--- config.mk ---
export PLATFORM = asap7
export DESIGN_NAME = cmos_capture_pack
export DESIGN_NICKNAME = d
export VERILOG_FILES = /design/src/rtl/cmos_capture_pack.sv
export SDC_FILE = /design/constraint.sdc
export NUM_CORES = 1
export LEC_CHECK = 0
export ABC_AREA = 1
export BUFFER_PORTS_ARGS = -buffer_cell BUFx2_ASAP7_75t_R
export CORE_ASPECT_RATIO = 1.1
export CORE_MARGIN = 1
export CORE_UTILIZATION = 45
export CORNER = BC
export DETAILED_ROUTE_END_ITERATION = 8
export GPL_TIMING_DRIVEN = 1
export PLACE_DENSITY_LB_ADDON = 0.12
export SLEW_MARGIN = 20
export SYNTH_ARGS = -nofsm -noshare
export SYNTH_HDL_FRONTEND = slang
export SYNTH_SLANG_ARGS = --single-unit
export TNS_END_PERCENT = 10
--- constraint.sdc ---
# times in ps, capacitances in fF
create_clock -name cmos_pclk -period 435 [get_ports cmos_pclk]
set_input_delay 21.75 -clock cmos_pclk [delete_from_list [all_inputs] [get_ports cmos_pclk]]
set_output_delay 21.75 -clock cmos_pclk [all_outputs]
set_load 2 [all_outputs]
--- src/rtl/cmos_capture_pack.sv ---
// DVP sensor capture: skips settling frames, optionally packs byte pairs into pixels, measures fps.
// Define CMOS_CAPTURE_STATS_EN to build the frame_lines / line_pixels statistics counters.
module cmos_capture_pack #(
    parameter int DATA_W      = 8,
    parameter int PACK_MODE   = 0,
    parameter int WAIT_FRAMES = 10,
    parameter int PCLK_HZ     = 24_000_000,
    parameter int FPS_WIN_S   = 2
) (
    input  logic                cmos_pclk,
    input  logic                rst_n,
    input  logic                cmos_vsync,
    input  logic                cmos_href,
    input  logic [DATA_W-1:0]   cmos_data,
    output logic                out_vsync,
    output logic                out_href,
    output logic                out_valid,
    output logic [2*DATA_W-1:0] out_data,
    output logic                sync_done,
    output logic [7:0]          fps_rate,
    output logic [11:0]         frame_lines,
    output logic [11:0]         line_pixels
);
    // state | meaning
    // WAIT  | counting settling frames after reset
    // ARM   | settled, waiting for the next frame boundary
    // RUN   | passing frames through, held until reset
    typedef enum logic [1:0] {ST_WAIT, ST_ARM, ST_RUN} state_t;

    localparam int WIN_LEN = PCLK_HZ * FPS_WIN_S;
    localparam int WIN_W   = $clog2(WIN_LEN);
    localparam logic [WIN_W-1:0] WIN_LAST = WIN_W'(WIN_LEN - 1);

    state_t              state;
    logic [3:0]          wait_cnt;
    logic                vsync_r0, vsync_r1, href_r0, href_r1;
    logic [DATA_W-1:0]   data_r0, data_r1;
    logic                vsync_end, run;
    logic [WIN_W-1:0]    win_cnt;
    logic [8:0]          fps_frames, fps_div;

    assign vsync_end = vsync_r1 & ~vsync_r0;
    assign run       = (state == ST_RUN);
    assign fps_div   = fps_frames / 9'(FPS_WIN_S);

    always_ff @(posedge cmos_pclk or negedge rst_n) begin
        if (!rst_n) begin
            vsync_r0 <= 1'b0;
            vsync_r1 <= 1'b0;
            href_r0  <= 1'b0;
            href_r1  <= 1'b0;
            data_r0  <= '0;
            data_r1  <= '0;
        end else begin
            vsync_r0 <= cmos_vsync;
            vsync_r1 <= vsync_r0;
            href_r0  <= cmos_href;
            href_r1  <= href_r0;
            data_r0  <= cmos_data;
            data_r1  <= data_r0;
        end
    end

    always_ff @(posedge cmos_pclk or negedge rst_n) begin
        if (!rst_n) begin
            state     <= ST_WAIT;
            wait_cnt  <= 4'd0;
            sync_done <= 1'b0;
        end else begin
            case (state)
                ST_WAIT: begin
                    if (wait_cnt == 4'(WAIT_FRAMES))
                        state <= ST_ARM;
                    else if (vsync_end)
                        wait_cnt <= wait_cnt + 4'd1;
                end
                // RUN starts just after a vsync falling edge, so the first frame out is whole
                ST_ARM: begin
                    if (vsync_end) begin
                        state     <= ST_RUN;
                        sync_done <= 1'b1;
                    end
                end
                ST_RUN:  state <= ST_RUN;
                default: state <= ST_WAIT;
            endcase
        end
    end

    // Frame-rate meter runs regardless of capture state
    always_ff @(posedge cmos_pclk or negedge rst_n) begin
        if (!rst_n) begin
            win_cnt    <= '0;
            fps_frames <= 9'd0;
            fps_rate   <= 8'd0;
        end else if (win_cnt == WIN_LAST) begin
            win_cnt    <= '0;
            fps_rate   <= (fps_div > 9'd255) ? 8'd255 : fps_div[7:0];
            fps_frames <= vsync_end ? 9'd1 : 9'd0;
        end else begin
            win_cnt <= win_cnt + WIN_W'(1);
            if (vsync_end && fps_frames != 9'd511)
                fps_frames <= fps_frames + 9'd1;
        end
    end

    generate
        if (PACK_MODE == 0) begin : g_raw
            assign out_vsync = run & vsync_r1;
            assign out_href  = run & href_r1;
            assign out_valid = run & href_r1;
            assign out_data  = run ? {{DATA_W{1'b0}}, data_r1} : '0;
        end else begin : g_pack
            logic              phase;
            logic [DATA_W-1:0] byte_hold;

            // phase is forced to 0 while href is low, so every line starts on phase 0
            // and a trailing odd byte is simply dropped
            always_ff @(posedge cmos_pclk or negedge rst_n) begin
                if (!rst_n) begin
                    phase     <= 1'b0;
                    byte_hold <= '0;
                    out_vsync <= 1'b0;
                    out_href  <= 1'b0;
                    out_valid <= 1'b0;
                    out_data  <= '0;
                end else begin
                    phase     <= href_r1 ? ~phase : 1'b0;
                    if (href_r1 && !phase)
                        byte_hold <= data_r1;
                    out_vsync <= run & vsync_r1;
                    out_href  <= run & href_r1;
                    out_valid <= run & href_r1 & phase;
                    if (!run)
                        out_data <= '0;
                    else if (href_r1 && phase)
                        out_data <= {byte_hold, data_r1};
                end
            end
        end
    endgenerate

`ifdef CMOS_CAPTURE_STATS_EN
    logic        href_r2;
    logic [11:0] line_cnt, pix_cnt, pix_total;

    // In pack mode the last pixel's out_valid lands on the href falling-edge cycle
    assign pix_total = (out_valid && pix_cnt != 12'hFFF) ? pix_cnt + 12'd1 : pix_cnt;

    always_ff @(posedge cmos_pclk or negedge rst_n) begin
        if (!rst_n) begin
            href_r2     <= 1'b0;
            line_cnt    <= 12'd0;
            pix_cnt     <= 12'd0;
            frame_lines <= 12'd0;
            line_pixels <= 12'd0;
        end else begin
            href_r2 <= href_r1;
            if (!run) begin
                line_cnt <= 12'd0;
                pix_cnt  <= 12'd0;
            end else begin
                if (vsync_end) begin
                    frame_lines <= line_cnt;
                    line_cnt    <= 12'd0;
                end else if (href_r1 && !href_r2 && line_cnt != 12'hFFF) begin
                    line_cnt <= line_cnt + 12'd1;
                end
                if (href_r2 && !href_r1) begin
                    line_pixels <= pix_total;
                    pix_cnt     <= 12'd0;
                end else begin
                    pix_cnt <= pix_total;
                end
            end
        end
    end
`else
    assign frame_lines = 12'd0;
    assign line_pixels = 12'd0;
`endif

endmodule
==> results.tsv, run 1 <==
metric	value	unit
Seq/Total Area, Yosys	0.472	
peak fanout along the critical path	20	
Hold EP	href_r0	
H-Tree Depth	3	
endpoints failing setup	0	
dpl cells	580	
root buf cell	BUFx4	
Hold Path Depth	4	
FP Rows	43	
Slew headroom	0.250	
clock skew	3.13	ps
Synth Warn #	1	
Yosys cell types	28	
Yosys top cell by area	DFFASRHQNx1	
Hold Crit Class	in -> reg	
DRT Pass-1 Iters	3	
Final Util	0.538	
initial core utilization	0.457	
worst-path cell chain	NAND2x1, NOR2x1, NAND2x1, NOR2x1, NAND2x1, NOR2x1, AO21x1	
diodes inserted	0	
Synth Register Bits	70	
synthesized instance count	403	
Clock Sinks	70	
maximum VDD drop	4.26	mV
Static Leak	29.9	nW
Vias	3428	
Largest stage delay, worst path	63	ps
CP max stage cell	DFFASRHQNx1	
Clock Power Share	0.312	
Comb pwr share	0.264	
Layout area overhead	17.7	%
cts bufs inserted	9	
largest net degree at the start of global routing	71	
crit start category	flop	
final worst-path setup slack	202	ps
die height	13.7	um
Die Area	174	um^2
internal power	0.334	mW
Tightest Pin Transition	240	ps
cells on worst reg2reg path	7	
clock latency on the worst-skew pair	47	ps
PortBufs	31	
io pins	64	
Total Wirelength	891	um
kind of critical path	reg -> reg	
synth top area cells	DFFASRHQNx1 (47%), NOR2x1 (8.9%), NAND2x1 (5.9%)	
DPL Wire Length	657	um
Final Hold Vio Count	0	
Post-CTS Resized	0	
MaxCap Viol Count	0	
DRT iter0 DRCs	65	
CP top delay family	simple AND/OR/NAND/NOR gates	
r2r endpoint	fps_rate[3]	
Tcrit/Tclk final	0.535	
most frequent cells in the layout	DFFASRHQNx1 (70), TIEHIx1 (70), INVx1 (67), BUFx2 (61), NOR2x1 (57)	
mapped cell area	56.2	um^2
hold_sp	cmos_href	
setup_tns	0	ps
Fillers	678	
Max clock buf depth	2	
Fmax achieved	4.29	GHz
Net Switching	0.192	mW
nets@finish	547	
vias in the first global route	3399	
Slew Viols, Final	0	
gr usage total	0.0672	
Worst EP arrival	275	ps
post-DR wirelength/cell	1.42	um
worst path bufs/invs	0	
critical path endpoint category	flop	
r2r startpoint	win_cnt[12]	
outcome	complete, no violations	
Synth top area share	0.472	
sequential fraction of design power	0.424	
PD cells	7940	nW/um^2
global-route wire length before repair	1520	um
share of cells above drive strength 1	0.241	
Post-Layout Cell Count	626	
switching share of power	0.365	
RSZ-0062 raised after global routing	false	
CORE AREA	123	um^2
gpl congestion	0.524	
CTS tree	built	
reg2reg setup slack	202	ps
pre-CTS setup slack	207	ps
Syn Area/Cell	0.139	um^2
CTS clock-pin slew for the worst setup and hold paths	18	ps
minimum clock period	233	ps
Critical Path RT	477	ps
Chip Width	12.7	um
DRC	0	
vias per cell	5.48	
gr ovfl total	0	
Routed Antenna Nets	0	
-- state kept, by name, indices dropped and copies added, names as in the netlist --
register,flops
data_r0,8
data_r1,8
fps_frames,9
fps_rate,8
href_r0,1
href_r1,1
state,2
sync_done,1
vsync_r0,1
vsync_r1,1
wait_cnt,4
win_cnt,26
-- what timing repair did --
item,4_1_cts,5_1_grt
setup endpoints to repair,0,0
setup buffers,0,0
hold buffers,30,0
endpoints found under the hold margin,10,0
-- final cells by class --
class                           instances  area [um^2]  area share
Inverter                               68         3.08      0.0465
Clock inverter                          6        0.525     0.00793
Tap cell                               86         2.51      0.0379
Tie cell                              102         4.46      0.0674
Clock buffer                           10         1.09      0.0165
Multi-Input combinational cell        223         23.5       0.355
Sequential cell                        70         26.5       0.401
Timing Repair Buffer                   61         4.45      0.0672
-- synth_stat cells --
master,n
OAI21x1,8
DFFASRHQNx1,70
XOR2x2,16
OR4x1,2
OR3x1,1
NAND3x1,10
TIEHIx1,1
NOR2x2,9
INVx8,1
INVx1,67
BUFx3,4
AOI21x1,7
AND3x1,21
NOR3x1,5
AND4x1,1
AO21x1,18
AND2x2,16
AOI211x1,2
OA21x2,4
BUFx2,36
OR2x2,2
XOR2x1,1
XNOR2x2,1
AND3x4,2
NAND2x2,2
NOR2x1,57
NAND2x1,38
TIELOx1,1
-- through the flow --
| step | area (um^2) | hold WS, ps | power [mW] |
|---|---|---|---|
| 6_report | 66.2 | 7.71 | 0.525 |
| 2_1_floorplan | 60.6 | 4.85 | 0.341 |
| 4_1_cts | 66.2 | 5.79 | 0.531 |
| 5_1_grt | 66.2 | 5.03 | 0.546 |
| 3_3_place_gp | 62.4 | 22.8 | 0.359 |
| 3_5_place_dp | 62.4 | 22.9 | 0.361 |
-- cell families after synthesis --
group	synth area share
simple gates	0.294
buf+inv	0.108
flops	0.472
compound gates	0.0727
xor+xnor	0.0516
other cells	0.00156
-- worst register-to-register path, delay by kind of cell (launching register included) --
family	cells	stage delay (ps)
AO/OA/AOI/OAI	1	19
flip-flops	1	63
AND/OR/NAND/NOR	6	146
-- power groups by stage --
| stage | clock network (mW) | registers (mW) | logic, mW |
|---|---|---|---|
| global placement | 0 | 0.227 | 0.132 |
| CTS | 0.168 | 0.223 | 0.139 |
| global route | 0.175 | 0.225 | 0.146 |
| detailed placement | 0 | 0.228 | 0.133 |
| finish | 0.164 | 0.223 | 0.139 |
| floorplan | 0 | 0.221 | 0.120 |
-- worst max path at each step --
| stage | from | end | slack, ps | cells after the start |
|---|---|---|---|---|
| global route | win_cnt[12] | fps_rate[6] | 191 | 7 |
| floorplan | win_cnt[0] | win_cnt[20] | 232 | 8 |
| CTS | win_cnt[12] | fps_frames[2] | 204 | 7 |
| finish | win_cnt[12] | fps_rate[3] | 202 | 7 |
| detailed placement | win_cnt[12] | fps_frames[2] | 207 | 7 |
| global placement | win_cnt[0] | win_cnt[20] | 211 | 8 |
-- metal layers --
metal  global-route usage  wire (um)
M7                      0          0
M6                      0          0
M5                 0.0343         52
M4                 0.0145         42
M3                  0.149        478
M2                  0.129        317
Power figures use the tool's default switching activity.
==> run 2, diff against run 1 <==
Clock period 435 ps to 215 ps, I/O delays scaled along.
==> run 2 against run 1 <==
Worst hold slack got worse by 6.2 ps. Setup slack got worse by 190 ps. Maximum frequency rose by 13%. Wire length rose by 5.6%. Core utilization rose by 2.0 points. Largest cell class unchanged. Clock power rose by 91%. Design area rose by 3.8%. Register-to-register slack got worse by 190 ps. Sequential share of layout area fell by 1.5 points. Count of clock-buffer cells in the layout rose by 2. Highest routed layer unchanged.
==> results.tsv, run 2 (same netlist as run 1, synthesis figures left out) <==
metric	value	unit
outcome	complete, no violations	
Static Leak	33.0	nW
sequential fraction of design power	0.413	
Tightest Pin Transition	65.7	ps
register with the most flip-flops	win_cnt	
post-DR wirelength/cell	1.43	um
switching share of power	0.351	
Total Wirelength	941	um
CP top delay family	simple AND/OR/NAND/NOR gates	
Overall Power	1.06	mW
DRC	0	
Final Hold Vio Count	0	
minimum clock period	206	ps
most common cell after layout, fill and taps aside	BUFx2	
H-Tree Depth	3	
cts bufs inserted	9	
multi-input combinational cell area	23.5	um^2
Hold Crit Class	in -> async	
diodes inserted	0	
Largest stage delay, worst path	54	ps
Clock Sinks	70	
CTS tree	built	
Worst EP arrival	238	ps
Largest register FFs	26	
vias per cell	5.47	
peak fanout along the critical path	9	
clock skew	2.77	ps
initial core utilization	0.457	
setup_tns	0	ps
Layout area overhead	22.2	%
DPL Wire Length	697	um
Comb pwr share	0.292	
PortBufs	31	
DRT iter0 DRCs	78	
global-route wire length before repair	1550	um
Post-Layout Cell Count	656	
Clock Power Share	0.295	
gpl congestion	0.525	
cells on worst reg2reg path	8	
largest net degree at the start of global routing	38	
gr ovfl total	0	
io pins	64	
maximum VDD drop	8.83	mV
Post-CTS Resized	0	
root buf cell	BUFx4	
CTS clock-pin slew for the worst setup and hold paths	17	ps
Vias	3590	
cts hold-fix bufs	43	
CP max stage cell	DFFASRHQNx1	
Die Area	174	um^2
Net Switching	0.373	mW
Slew Viols, Final	0	
share of cells above drive strength 1	0.281	
MaxCap Viol Count	0	
crit-path most repeated cell	NOR2x2	
internal power	0.689	mW
Routed Antenna Nets	0	
dpl cells	598	
worst path bufs/invs	1	
Max clock buf depth	2	
Fmax achieved	4.85	GHz
die height	13.7	um
Critical Path RT	247	ps
Fillers	670	
worst-path cell chain	NOR2x2, NAND2x2, NOR2x2, NAND2x2, NOR2x2, INVx8, OAI21x1, NOR2x2	
biggest regs	win_cnt: 26 flops, fps_frames: 9 flops	
FP Rows	43	
crit start category	flop	
CORE AREA	123	um^2
vias in the first global route	3453	
gr usage total	0.0687	
RSZ-0062 raised after global routing	false	
Register Area	26.5	um^2
hold slack	1.53	ps
Tcrit/Tclk final	0.959	
Chip Width	12.7	um
Slew headroom	0.795	
critical path endpoint category	flop	
kind of critical path	reg -> reg	
WP depth	8	
setup bufs post-CTS	0	
PD cells	15500	nW/um^2
most frequent cells in the layout	BUFx2 (76), DFFASRHQNx1 (70), TIEHIx1 (70), INVx1 (67), NOR2x1 (57)	
endpoints failing setup	0	
nets@finish	578	
clock latency on the worst-skew pair	46	ps
DRT Pass-1 Iters	3	
[run 2: cell count changes in the layout (fill, tap and decap cells not counted), sizes merged]
cell  delta
BUF     +33
INV      -3
[run 2: final timing paths]
path	from	to	slack, ps
min in group cmos_pclk	cmos_data[5]	data_r0[5]	9
max in group asynchronous	rst_n	win_cnt[24]	186
min	rst_n	href_r1	2
min reg2reg	data_r0[1]	data_r1[1]	29
max reg2reg	win_cnt[0]	win_cnt[25]	9
max	win_cnt[0]	win_cnt[25]	9
[run 2: metrics by stage]
step | cell area, um^2 | setup slack [ps] | utilization
detailed placement | 64.0 | 13.3 | 0.521
CTS | 68.7 | 9.13 | 0.559
global placement | 64.0 | 15.0 | 0.521
finish | 68.7 | 8.72 | 0.559
global route | 68.7 | 0.483 | 0.559
floorplan | 60.6 | 12.4 | -
[run 2: worst min-delay path, cell delays in order]
cell and delay (ps):
BUFx2 10, BUFx2 11, BUFx2 15, BUFx3 24
[run 2: cell type report]
| cell class | count | share of cell area |
|---|---|---|
| clock buffer | 12 | 0.0180 |
| clock inverter | 3 | 0.00361 |
| inverter | 68 | 0.0448 |
| multi-input combinational | 223 | 0.342 |
| sequential | 70 | 0.386 |
| tap | 86 | 0.0365 |
| tie | 102 | 0.0650 |
| timing repair buffer | 92 | 0.103 |
[run 2: power groups by stage]
stage,sequential [mW],clock [mW],combinational [mW]
finish,0.438,0.314,0.310
global route,0.442,0.335,0.325
CTS,0.439,0.321,0.311
detailed placement,0.448,0,0.293
global placement,0.447,0,0.290
floorplan,0.448,0,0.242
[run 2: layer usage]
layer,GRT usage,routed length [um],up-vias
M1,-,-,1409
M2,0.136,338,1973
M3,0.152,508,140
M4,0.0186,49,68
M5,0.0262,45,0
M6,0,0,0
M7,0,0,-
==> run 3, diff against run 2 <==
Settings changed: CTS_BUF_LIST from default to BUFx2_ASAP7_75t_R.
==> run 3 against run 2 <==
First-iteration DRC count grew 6.4%. Final cell count grew 0.61%. Via count is essentially flat. Global-route usage is essentially flat. Count of clock-buffer cells in the layout shrank 1. Sequential power is essentially flat. Core utilization is essentially flat. Maximum frequency grew 1.0%.
==> results.tsv, run 3 (same netlist as run 1, synthesis figures left out) <==
metric	value	unit
maximum VDD drop	8.62	mV
Die Area	174	um^2
Final Hold Vio Count	0	
CORE AREA	123	um^2
vias per cell	5.44	
Max clock buf depth	2	
initial core utilization	0.457	
Post-Layout Cell Count	660	
Hold Crit Class	in -> reg	
setup_tns	0	ps
CP max stage cell	DFFASRHQNx1	
worst path bufs/invs	1	
Worst EP arrival	237	ps
gpl congestion	0.525	
biggest regs	win_cnt: 26 flops, fps_frames: 9 flops	
Vias	3592	
Largest register FFs	26	
nets@finish	582	
Largest stage delay, worst path	56	ps
Slew Viols, Final	0	
most frequent cells in the layout	BUFx2 (86), DFFASRHQNx1 (70), TIEHIx1 (70), INVx1 (67), NOR2x1 (57)	
Tcrit/Tclk final	0.950	
CTS clock-pin slew for the worst setup and hold paths	26	ps
clock skew	3.88	ps
Routed Antenna Nets	0	
Final Util	0.558	
Slew headroom	0.792	
post-route cell area	68.6	um^2
H-Tree Depth	3	
gr ovfl total	0	
placed inst area	64.0	um^2
minimum clock period	204	ps
Tightest Pin Transition	66.5	ps
endpoints failing setup	0	
DPL Wire Length	697	um
share of cells above drive strength 1	0.286	
clock latency on the worst-skew pair	46	ps
Static Leak	32.9	nW
DRT Pass-1 Iters	3	
RSZ-0062 raised after global routing	false	
outcome	complete, no violations	
FP Rows	43	
root buf cell	BUFx2	
CP top delay family	simple AND/OR/NAND/NOR gates	
DRT iter0 DRCs	83	
global-route wire length before repair	1540	um
largest net degree at the start of global routing	38	
Layout area overhead	22.1	%
diodes inserted	0	
register with the most flip-flops	win_cnt	
DRC	0	
final worst-path setup slack	10.8	ps
Critical Path RT	248	ps
Overall Power	0.998	mW
hold slack	8.15	ps
CTS tree	built	
io pins	64	
gr usage total	0.0683	
post-DR wirelength/cell	1.42	um
Chip Width	12.7	um
kind of critical path	reg -> reg	
critical path endpoint category	flop	
Fmax achieved	4.90	GHz
peak fanout along the critical path	6	
PortBufs	31	
crit start category	flop	
PD cells	14500	nW/um^2
Fillers	667	
Total Wirelength	938	um
worst-path cell chain	NOR2x2, NAND2x2, NOR2x2, BUFx3, NAND2x1, NOR2x1, AND2x2, NOR2x2	
cts bufs inserted	9	
pre-CTS setup slack	13.3	ps
crit-path most repeated cell	NOR2x2	
dpl cells	598	
most common cell after layout, fill and taps aside	BUFx2	
Clock Sinks	70	
vias in the first global route	3460	
die height	13.7	um
MaxCap Viol Count	0	
run 3: cell count changes in the layout (fill, tap and decap cells not counted):
cell	before	now
BUFx8	1	0
BUFx4	9	0
INVx2	0	1
BUFx2	76	86
BUFx3	16	19
run 3: worst paths after layout:
check | from | end | slack (ps) | cells after the start
max reg2reg | win_cnt[0] | win_cnt[25] | 11 | 8
min in group asynchronous | rst_n | href_r1 | 10 | 5
min | cmos_data[5] | data_r0[5] | 8 | 5
max in group asynchronous | rst_n | win_cnt[24] | 175 | 5
max | win_cnt[0] | win_cnt[25] | 11 | 8
min reg2reg | data_r0[1] | data_r1[1] | 28 | 1
run 3: power by group:
| part | switching, mW | total (mW) | internal [mW] | leakage (nW) |
|---|---|---|---|---|
| clock network | 0.174 | 0.251 | 0.0774 | 0.690 |
| registers | 0.0372 | 0.437 | 0.399 | 7.61 |
| logic | 0.163 | 0.310 | 0.148 | 24.6 |
| total | 0.373 | 0.998 | 0.624 | 32.9 |
run 3: tightest hold or removal path, delay by kind of cell:
family   cells  cell delay [ps]
buf+inv      5               58
run 3: final cells by class:
| class | instances | area (um^2) | share of cell area |
|---|---|---|---|
| Sequential cell | 70 | 26.5 | 0.387 |
| Multi-Input combinational cell | 223 | 23.5 | 0.343 |
| Timing Repair Buffer | 96 | 7.42 | 0.108 |
| Tie cell | 102 | 4.46 | 0.0650 |
| Inverter | 68 | 3.08 | 0.0448 |
| Tap cell | 86 | 2.51 | 0.0365 |
| Clock buffer | 11 | 0.802 | 0.0117 |
| Clock inverter | 4 | 0.306 | 0.00446 |
run 3: metal layers:
layer | vias up | track usage | wire length [um]
M7 | - | 0 | 0
M6 | 0 | 0 | 0
M5 | 0 | 0.0269 | 44
M4 | 65 | 0.0186 | 49
M3 | 143 | 0.150 | 505
M2 | 1967 | 0.136 | 339
M1 | 1417 | - | -
run 3: repair_timing:
action,4_1_cts,5_1_grt
endpoints found under the setup margin,0,2
hold buffers,44,0
setup buffers,0,3
gates resized for setup,0,0
hold endpoints to repair,28,0
